--- src/rtl/cache_mem_arbiter.sv ---
// Line-fill and write-through arbiter sharing one memory port between I/D caches.
// Optional ARB_ROUND_ROBIN_EN alternates contended fills; default gives D-cache priority.

module cache_mem_arbiter #(
  parameter int LINE_WORDS = 8
) (
  input  logic                          clk_i,
  input  logic                          rst_n_i,
  input  logic                          ic_req_i,
  input  logic [15:0]                   ic_addr_i,
  input  logic                          dc_req_i,
  input  logic [15:0]                   dc_addr_i,
  input  logic                          wr_req_i,
  input  logic [15:0]                   wr_addr_i,
  input  logic [15:0]                   wr_data_i,
  input  logic                          mem_data_valid_i,
  output logic                          ic_grant_o,
  output logic                          dc_grant_o,
  output logic                          ic_data_valid_o,
  output logic                          dc_data_valid_o,
  output logic [$clog2(LINE_WORDS)-1:0] fill_word_o,
  output logic                          ic_done_o,
  output logic                          dc_done_o,
  output logic                          wr_done_o,
  output logic                          mem_enable_o,
  output logic                          mem_wr_o,
  output logic [15:0]                   mem_addr_o,
  output logic [15:0]                   mem_data_out_o
);

  localparam int W = $clog2(LINE_WORDS);
  localparam logic [W:0]   ISS_ONE  = (W+1)'(1);
  localparam logic [W-1:0] RET_ONE  = W'(1);
  localparam logic [W-1:0] RET_LAST = W'(LINE_WORDS - 1);

  typedef enum logic [2:0] {
    S_IDLE,
    S_FILL_I,
    S_FILL_D,
    S_WRITE,
    S_DONE
  } state_e;

  state_e         state_q, state_d;
  logic [W:0]     issue_cnt_q, issue_cnt_d;
  logic [W-1:0]   ret_cnt_q, ret_cnt_d;
  logic [15:0]    addr_q, addr_d;
  logic           owner_q, owner_d;
  logic           ic_grant_q, ic_grant_d;
  logic           dc_grant_q, dc_grant_d;
  logic           dc_wins;
  logic           issuing;

`ifdef ARB_ROUND_ROBIN_EN
  // last_fill_q: 0 = I-cache, 1 = D-cache served most recently
  logic last_fill_q, last_fill_d;
  always_comb dc_wins = dc_req_i & (~ic_req_i | ~last_fill_q);
`else
  always_comb dc_wins = dc_req_i;
`endif

  // Top bit of the issue counter marks all line words issued.
  assign issuing = ~issue_cnt_q[W];

  assign ic_grant_o = ic_grant_q;
  assign dc_grant_o = dc_grant_q;

  always_comb begin
    state_d         = state_q;
    issue_cnt_d     = issue_cnt_q;
    ret_cnt_d       = ret_cnt_q;
    addr_d          = addr_q;
    owner_d         = owner_q;
`ifdef ARB_ROUND_ROBIN_EN
    last_fill_d     = last_fill_q;
`endif
    ic_data_valid_o = 1'b0;
    dc_data_valid_o = 1'b0;
    fill_word_o     = '0;
    ic_done_o       = 1'b0;
    dc_done_o       = 1'b0;
    wr_done_o       = 1'b0;
    mem_enable_o    = 1'b0;
    mem_wr_o        = 1'b0;
    mem_addr_o      = '0;
    mem_data_out_o  = '0;

    unique case (state_q)
      S_IDLE: begin
        if (wr_req_i) begin
          state_d = S_WRITE;
          addr_d  = wr_addr_i;
        end else if (dc_wins) begin
          state_d = S_FILL_D;
          addr_d  = dc_addr_i;
          owner_d = 1'b1;
        end else if (ic_req_i) begin
          state_d = S_FILL_I;
          addr_d  = ic_addr_i;
          owner_d = 1'b0;
        end
      end

      S_FILL_I, S_FILL_D: begin
        fill_word_o = ret_cnt_q;
        if (issuing) begin
          mem_enable_o = 1'b1;
          mem_addr_o   = {addr_q[15:W+1],
                          issue_cnt_q[W-1:0],
                          1'b0};
          issue_cnt_d  = issue_cnt_q + ISS_ONE;
        end
        if (mem_data_valid_i) begin
          ic_data_valid_o = ~owner_q;
          dc_data_valid_o = owner_q;
          ret_cnt_d       = ret_cnt_q + RET_ONE;
          if (ret_cnt_q == RET_LAST) begin
            state_d = S_DONE;
          end
        end
      end

      S_WRITE: begin
        mem_enable_o   = 1'b1;
        mem_wr_o       = 1'b1;
        mem_addr_o     = addr_q;
        mem_data_out_o = wr_data_i;
        wr_done_o      = 1'b1;
        state_d        = S_IDLE;
      end

      S_DONE: begin
        ic_done_o   = ~owner_q;
        dc_done_o   = owner_q;
        issue_cnt_d = '0;
        ret_cnt_d   = '0;
`ifdef ARB_ROUND_ROBIN_EN
        last_fill_d = owner_q;
`endif
        state_d     = S_IDLE;
      end

      default: begin
        state_d = S_IDLE;
      end
    endcase

    // Grants follow the next state so they are flopped alongside it.
    ic_grant_d = (state_d == S_FILL_I) ||
                 ((state_d == S_DONE) && !owner_d);
    dc_grant_d = (state_d == S_FILL_D) ||
                 ((state_d == S_DONE) && owner_d);
  end

  always_ff @(posedge clk_i) begin
    if (!rst_n_i) begin
      state_q     <= S_IDLE;
      issue_cnt_q <= '0;
      ret_cnt_q   <= '0;
      addr_q      <= '0;
      owner_q     <= 1'b0;
      ic_grant_q  <= 1'b0;
      dc_grant_q  <= 1'b0;
`ifdef ARB_ROUND_ROBIN_EN
      last_fill_q <= 1'b0;
`endif
    end else begin
      state_q     <= state_d;
      issue_cnt_q <= issue_cnt_d;
      ret_cnt_q   <= ret_cnt_d;
      addr_q      <= addr_d;
      owner_q     <= owner_d;
      ic_grant_q  <= ic_grant_d;
      dc_grant_q  <= dc_grant_d;
`ifdef ARB_ROUND_ROBIN_EN
      last_fill_q <= last_fill_d;
`endif
    end
  end

endmodule

--- config.mk ---
export PLATFORM = asap7
export DESIGN_NAME = cache_mem_arbiter
export DESIGN_NICKNAME = d
export VERILOG_FILES = /design/src/rtl/cache_mem_arbiter.sv
export SDC_FILE = /design/constraint.sdc
export NUM_CORES = 1
export LEC_CHECK = 0
export ABC_CLOCK_PERIOD_IN_PS = 360
export BUFFER_PORTS_ARGS = -buffer_cell BUFx2_ASAP7_75t_R
export CELL_PAD_IN_SITES_DETAIL_PLACEMENT = 1
export CELL_PAD_IN_SITES_GLOBAL_PLACEMENT = 1
export CORE_MARGIN = 3
export CORE_UTILIZATION = 30
export CORNER = BC
export CTS_CLUSTER_DIAMETER = 25
export DETAILED_ROUTE_END_ITERATION = 12
export GPL_TIMING_DRIVEN = 0
export PLACE_DENSITY_LB_ADDON = 0.15
export SLEW_MARGIN = 20
export SYNTH_ARGS = -nofsm -noshare
export SYNTH_HDL_FRONTEND = slang
export SYNTH_SLANG_ARGS = --single-unit
--- constraint.sdc ---
# times in ps, capacitances in fF
create_clock -name clk_i -period 360 [get_ports clk_i]
set_input_delay 72 -clock clk_i [delete_from_list [all_inputs] [get_ports clk_i]]
set_output_delay 72 -clock clk_i [all_outputs]
set_load 1 [all_outputs]
==> metrics.txt, run 1 <==
top cells by area, synth=DFFHQNx1 (30%), AND2x2 (14%), NOR2x1 (10%), OA211x2 (7.4%), OA21x2 (5.7%); DRC Markers=0; Tot GR Track Use=0.04680; synthesized instance count=247; Pwr per Cell Area=9304 nW/um^2; Sink Count=29; Max VDD drop=1.889 mV; min Tclk post-route=306.6 ps; Core Box Area=91.34 sq um; num ports=114; first-pass GRT wire length=1425 um; Layout area overhead=39.12%; Crit-path slowest cell=DFFHQNx1; H-Tree Depth=2; status=complete, no violations; # hold bufs at CTS=0; Clk Latency, worst-skew pair=37 ps; sequential element share of the synthesized area=0.2977; Reg clk slew, reported paths=23 ps; top cell type's share of synthesized area=0.2977; routed length per instance=2.256 um; worst slew pin tran=43.56 ps; design area=39.51 sq um; vias in the first global route=2567; total CTS buffers=5; final setup margin=53.41 ps; RSZ-0062 raised after global routing=no; HP Class=reg2reg; Initial Util=0.3109; Mean Syn Cell Area=0.1150 sq um; Ant. Diodes=0; Pre-Repair DR Iteration Count=4; Post-DRT Antenna Nets=0; Worst Skew=3.035 ps; Synth cell types=31; Via density=5.740; Initial DRC Count=41; final-stage net count=437; Setup violations, final=0; post_cts resized=0; setup TNS=0 ps; IO Port Bufs=113; Max stage delay on crit path=55 ps; GP Congestion=0.5012; Max Cap Violations=0; Ys Warns=1; DP Area=38.68 sq um; cell row count=35; syn_nets=317; setup bufs post-CTS=0; Post-DP HPWL=849.6 um; FMAX=3262 MHz; CP Cell Sequence=XOR2x2 > AND3x1 > NOR2x1 > BUFx6f > NOR2x1 > BUFx2; crit start category=flip-flop; pin count of the biggest net entering global routing=12; Clock Path Buffers=2; DR vias=2514; Final period util=0.8516; die height=15.73 um; proportion of layout cells with a drive suffix above 1=0.6658; ys async rst share=0; area leader, netlist=DFFHQNx1; cell family with most CP delay=simple AND/OR/NAND/NOR gates; die area=247.4 sq um; CTS tree=built; pre-CTS setup slack=98.60 ps; crit path buf inv count=2; static leakage=25.88 nW; CP Capture Type=primary output; data arrival time of the worst path=235 ps; clk root buf=BUFx2; die width=15.73 um; Slew Limit Fails=0; grt ovf=0; total wire length=988 um; Most common cell on crit path=NOR2x1; #FFs+latches synth=29; Fin. Hold Viols=0; worst setup path class=reg2out; crit path max fanout=10; worst rel slew slack=0.8639; Mapped Area=28.40 sq um; Required @ worst endpoint=288 ps; dominant synthesized flop cell=DFFHQNx1
area by class of cell:
class | count | area (sq um)
fillers | 702 | 51.83
flip-flops and latches | 29 | 8.456
multi-input cells | 182 | 17.79
plain buffers | 15 | 1.166
clock buffers | 8 | 0.8311
repair buffers | 113 | 8.238
inverters | 21 | 0.9914
well taps | 70 | 2.041
state kept, by name (all words and copies together) (netlist names):
register / count
dc_grant_o: 1
addr_q: 16
ret_cnt_q: 3
issue_cnt_q: 4
state_q: 3
ic_grant_o: 1
owner_q: 1
layer usage:
layer,vias up,track usage,wire (um)
M5,0,0.03170,101
M4,58,0.04846,187
M2,1251,0.08193,338
M3,145,0.07358,360
M1,1060,-,-
M7,-,0,0
M6,0,0,0
stage by stage:
step	hold WS (ps)	power, mW	cells	util
2_1_floorplan	50.44	0.2402	247	-
3_5_place_dp	52.91	0.2788	430	0.4235
3_3_place_gp	52.64	0.2779	430	0.4235
5_1_grt	54.89	0.3803	438	0.4326
4_1_cts	53.44	0.3709	438	0.4326
6_report	53.21	0.3676	438	0.4326
path summary, 6_finish.rpt:
| check | from | end | slack, ps | depth (start not counted) |
|---|---|---|---|---|
| max | state_q[1] | mem_addr_o[11] | 53 | 6 |
| max reg2reg | state_q[1] | dc_grant_o | 176 | 5 |
| min | addr_q[1] | addr_q[1] | 53 | 2 |
| min reg2reg | addr_q[1] | addr_q[1] | 53 | 2 |
placed cells by master, fill, tap and decap left out:
cell type and instances:
BUFx4f 2, INVx2 2, OR3x1 6, AND2x2 44, NOR2x1 33, BUFx12 1, OA211x2 18, OR5x1 1
OR4x1 2, NAND2x2 1, XNOR2x2 5, OAI22x1 3, AND4x1 1, NOR3x1 1, AND3x1 6, AO32x1 1
INVx4 1, OR4x2 1, AND4x2 1, OR2x2 16, BUFx6f 1, OAI21x1 1, XOR2x2 1, AO32x2 1
OA21x2 16, OR3x4 1, OR2x4 1, AO21x1 18, INVx1 18, NAND2x1 1, AND5x1 2, DFFHQNx1 29
BUFx2 132
worst reg2reg max path, stage by stage (launching register included):
cell      delay, ps
DFFHQNx1         55
XOR2x2           42
NAND2x2          15
OR4x2            40
INVx4             7
AO32x2           20
logic make-up after synthesis:
logic type | synth area share
flops | 0.2977
xor+xnor | 0.03388
compound gates | 0.2151
simple gates | 0.3773
buf+inv | 0.07598
synth_stat cells, drive strengths merged (5+ instances only):
cell and n:
OR2 17, AO21 18, XNOR2 5, AND2 44, INV 21, DFFHQN 29, OA211 18, NOR2 33
OR3 7, BUF 15, AND3 6, OA21 16
report_power, final:
part           internal [mW]  total, mW  switching [mW]
combinational         0.0720      0.125          0.0525
clock                 0.0506     0.0959          0.0453
sequential             0.136      0.147          0.0108
(Power assumes the default switching activity.)
==> run 2: changes to the inputs <==
CORE_ASPECT_RATIO = 1.4   (was default)
==> run 2 against run 1 <==
Critical path depth unchanged. Clock power down 11%. Sequential cell count unchanged. Core utilization increased by 0.76 points. Sequential power about the same. Power fell by 2.8%. Non-clock buffer count is the same. Critical endpoint unchanged. Highest routed layer unchanged.
==> metrics.txt, run 2 (same netlist as run 1, synthesis figures left out) <==
DRC Markers=0; clk root buf=BUFx4; Post-DP HPWL=868 um; first-pass GRT wire length=1431 um; vias in the first global route=2623; pre-CTS setup slack=99.17 ps; grt ovf=0; total wire length=974 um; DP Area=39.03 sq um; commonest non-fill, non-tap cell in the layout=BUFx2; Tot GR Track Use=0.04711; M4 WL=179 um; GR Layer Usage M3=0.08237; Reg clk slew, reported paths=14 ps; Worst Skew=1.796 ps; Clk Latency, worst-skew pair=40 ps; crit path max fanout=10; wl on M2=276 um; reg2reg start=state_q[1]; routed length per instance=2.169 um; r2r setup slk=177 ps; design area=39.73 sq um; setup TNS=0 ps; total CTS buffers=5; Core Box Area=90.26 sq um; worst rel slew slack=0.8666; Sink Count=29; GP Congestion=0.5353; worst setup path class=reg2out; H-Tree Depth=2; CP Launch Point=state_q[1]; die area=249.1 sq um; Fin. Hold Viols=0; static leakage=25.78 nW; DR vias=2493; CTS tree=built; data arrival time of the worst path=232 ps; Most Used Layer, Global Route=M3; Via density=5.552; Final period util=0.8433; Post-Layout Cell Count=449; proportion of layout cells with a drive suffix above 1=0.6649; cell row count=41; pin count of the biggest net entering global routing=12; setup bufs post-CTS=0; IO Port Bufs=113; post_cts resized=0; Required @ worst endpoint=288 ps; die width=14.22 um; placed cells=442; final-stage net count=437; final setup margin=56.41 ps; num ports=114; status=complete, no violations; HP Class=reg2reg; Pre-Repair DR Iteration Count=4; Total Power=357.3 uW; Max VDD drop=1.851 mV; FF-to-FF path depth=5; CP Capture Type=primary output; max FFs per register=16; DR WL M3=384 um; Initial DRC Count=59; commonest cells after routing, fill and taps aside=BUFx2 (128), AND2x2 (44), NOR2x1 (33); die height=17.51 um; Ant. Diodes=0; FMAX=3294 MHz; Pwr per Cell Area=8993 nW/um^2; worst slew pin tran=42.67 ps; Slew Limit Fails=0; Clock Path Buffers=2; Worst Setup EP=mem_addr_o[11]; crit start category=flip-flop; Post-DRT Antenna Nets=0; Top reg by flops=addr_q; M2 usage=0.06966; # hold bufs at CTS=0; Initial Util=0.3147; FF-to-FF End=dc_grant_o; Setup violations, final=0; min Tclk post-route=303.6 ps; Top Registers=addr_q (16), issue_cnt_q (4); Layout area overhead=39.89%; routing usage on M4=0.04538; RSZ-0062 raised after global routing=no; Max Cap Violations=0
run 2: changes by cell type in the layout (fill, tap and decap cells not counted):
cell,previous run,this run
BUFx4f,2,1
BUFx12,1,0
BUFx2,132,128
BUFx4,0,5
run 2: critical path, stage by stage (launching register included):
cell	delay (ps)
DFFHQNx1	52
XOR2x2	42
AND3x1	25
NOR2x1	21
BUFx6f	23
NOR2x1	9
BUFx2	15
run 2: power breakdown:
part	leakage, nW	switching (mW)	internal (mW)
Clock	0.511	0.0415	0.0434
Combinational	20.6	0.0523	0.0720
Sequential	4.71	0.0106	0.137
run 2: how the worst min path moves through the flow:
stage	cells after the start	start	to
6_report	2	addr_q[1]	addr_q[1]
5_1_grt	2	addr_q[1]	addr_q[1]
4_1_cts	2	issue_cnt_q[3]	issue_cnt_q[3]
3_5_place_dp	2	addr_q[1]	addr_q[1]
3_3_place_gp	2	issue_cnt_q[3]	issue_cnt_q[3]
2_1_floorplan	2	issue_cnt_q[3]	issue_cnt_q[3]
run 2: final cells by class:
class	instances	area (sq um)
Sequential cell	29	8.456
Timing Repair Buffer	113	8.238
Multi-Input combinational cell	182	17.79
Clock buffer	7	0.6998
Buffer	15	1.166
Fill cell	688	50.53
Tap cell	82	2.391
Inverter	21	0.9914
run 2: metal layers:
layer  vias up  share of wire
M7           -              0
M6           0              0
M5           0           0.14
M4          82           0.18
M3         148           0.39
M2        1204           0.28
M1        1059              -
run 2: per-stage QoR:
stage / utilization / hold WS (ps)
after global placement: 0.4324 / 52.88
after floorplan: - / 50.44
after detailed placement: 0.4324 / 53.11
final: 0.4402 / 53.25
after CTS: 0.4402 / 53.62
after global routing: 0.4402 / 54.81
==> run 3: changes to the inputs <==
ABC_CLOCK_PERIOD_IN_PS = 295   (was 360)
clock period = 295 ps   (was 360 ps; I/O delays follow)
==> run 3 against run 2 <==
Critical path depth is the same. Highest routed layer unchanged. Non-clock buffer count is the same. Register-to-register slack lost 60 ps. Wire length grew 0.10%. Global-route usage is the same. Sequential cell count is the same. Largest power group unchanged.
==> metrics.txt, run 3 (same netlist as run 1, synthesis figures left out) <==
Post-DRT Antenna Nets=0; first-pass GRT wire length=1431 um; clk root buf=BUFx4; Fin. Hold Viols=0; Max Cap Violations=0; Top Registers=addr_q (16), issue_cnt_q (4); vias in the first global route=2623; HP Class=in2reg; design area=39.82 sq um; Clk Latency, worst-skew pair=40 ps; commonest non-fill, non-tap cell in the layout=BUFx2; Ant. Diodes=0; DRC Markers=0; Pre-Repair DR Iteration Count=4; # hold bufs at CTS=0; Layout area overhead=40.19%; sw frac=0.2938; die width=14.22 um; Initial Util=0.3147; cell family with most CP delay=simple AND/OR/NAND/NOR gates; Top reg by flops=addr_q; proportion of layout cells with a drive suffix above 1=0.6730; clock network power share=0.238; Internal Power=309.0 uW; worst rel slew slack=0.8666; total wire length=975 um; Initial DRC Count=62; CP Capture Type=primary output; Crit-path slowest cell=DFFHQNx2; Max stage delay on crit path=51 ps; RSZ-0062 raised after global routing=no; crit start category=flip-flop; r2r setup slk=117 ps; grt ovf=0; total CTS buffers=5; setup bufs post-CTS=0; sequential share of power=0.413; Reg clk slew, reported paths=14 ps; cell row count=41; Setup violations, final=0; status=complete, no violations; FF-to-FF End=dc_grant_o; Worst Skew=1.998 ps; routed length per instance=2.171 um; FF-to-FF path depth=5; GP Congestion=0.5353; min Tclk post-route=282.6 ps; Hold Path Depth=4; worst slew pin tran=42.67 ps; DR vias=2499; Hold Slack=46.11 ps; pin count of the biggest net entering global routing=12; Max VDD drop=2.262 mV; Sink Count=29; static leakage=25.92 nW; Pwr per Cell Area=10990 nW/um^2; combinational share of power=0.349; max FFs per register=16; FMAX=3539 MHz; H-Tree Depth=2; reg2reg start=state_q[1]; die area=249.1 sq um; IO Port Bufs=113; Final period util=0.9579; Clock Path Buffers=2; Total Power=437.5 uW; Core Box Area=90.26 sq um; Required @ worst endpoint=236 ps; Via density=5.566; die height=17.51 um; data arrival time of the worst path=224 ps; final-stage net count=437; P_sw=128.5 uW; setup TNS=0 ps; crit path buf inv count=2; commonest cells after routing, fill and taps aside=BUFx2 (128), AND2x2 (44), NOR2x1 (32); Tot GR Track Use=0.04711; worst hold path startpoint=rst_n_i; DP Area=39.03 sq um; num ports=114; hold endpoint=state_q[2]; Slew Limit Fails=0; post_cts resized=0; CP Cell Sequence=XOR2x2 > AND3x1 > NOR2x2 > BUFx6f > NOR2x1 > BUFx2; crit path max fanout=10; CTS tree=built; Post-DP HPWL=868 um; FILL cells=686; worst setup path class=reg2out
-- run 3: cell types whose count changed in the layout (fill, tap and decap cells not counted) --
cell	delta
NOR2x2	+1
DFFHQNx2	+2
DFFHQNx1	-2
NOR2x1	-1
-- run 3: stage by stage --
stage,worst slack (ps),instances,utilization
final,12.43,449,0.4411
after global routing,2.716,449,0.4411
after CTS,2.143,449,0.4402
after detailed placement,47.17,442,0.4324
after global placement,47.91,442,0.4324
after floorplan,75.10,247,-
-- run 3: area by class of cell --
cell class	count	area, sq um	area share
Multi-Input combinational cell	182	17.85	0.4482
Inverter	21	0.9914	0.02490
Clock buffer	7	0.6998	0.01758
Timing Repair Buffer	113	8.238	0.2069
Buffer	15	1.166	0.02929
Tap cell	82	2.391	0.06005
Sequential cell	29	8.486	0.2131
-- run 3: power by group through the flow --
stage          clock (mW)  combinational (mW)  sequential [mW]
2_1_floorplan           0               0.109            0.184
3_3_place_gp            0               0.154            0.185
3_5_place_dp            0               0.155            0.185
4_1_cts             0.106               0.155            0.181
5_1_grt             0.110               0.162            0.182
6_report            0.104               0.153            0.181
-- run 3: worst min-delay path: stages --
cell	delay, ps
BUFx2	12
INVx1	7
OR4x2	16
INVx4	4
-- run 3: per-layer routing --
metal / wire, um / up-vias / share of wire / global-route usage
M3: 389 / 144 / 0.40 / 0.08237
M7: 0 / - / 0 / 0
M4: 179 / 82 / 0.18 / 0.04538
M6: 0 / 0 / 0 / 0
M2: 272 / 1214 / 0.28 / 0.06966
M5: 134 / 0 / 0.14 / 0.03951
M1: - / 1059 / - / -
-- run 3: how the worst max path moves through the flow --
stage                    start              to  cells after the start
floorplan           state_q[1]  mem_addr_o[10]                      5
global placement    state_q[1]   mem_addr_o[6]                      6
detailed placement  state_q[1]  mem_addr_o[10]                      6
CTS                 state_q[1]  mem_addr_o[10]                      6
global route        state_q[0]   mem_addr_o[6]                      6
finish              state_q[0]  mem_addr_o[11]                      6
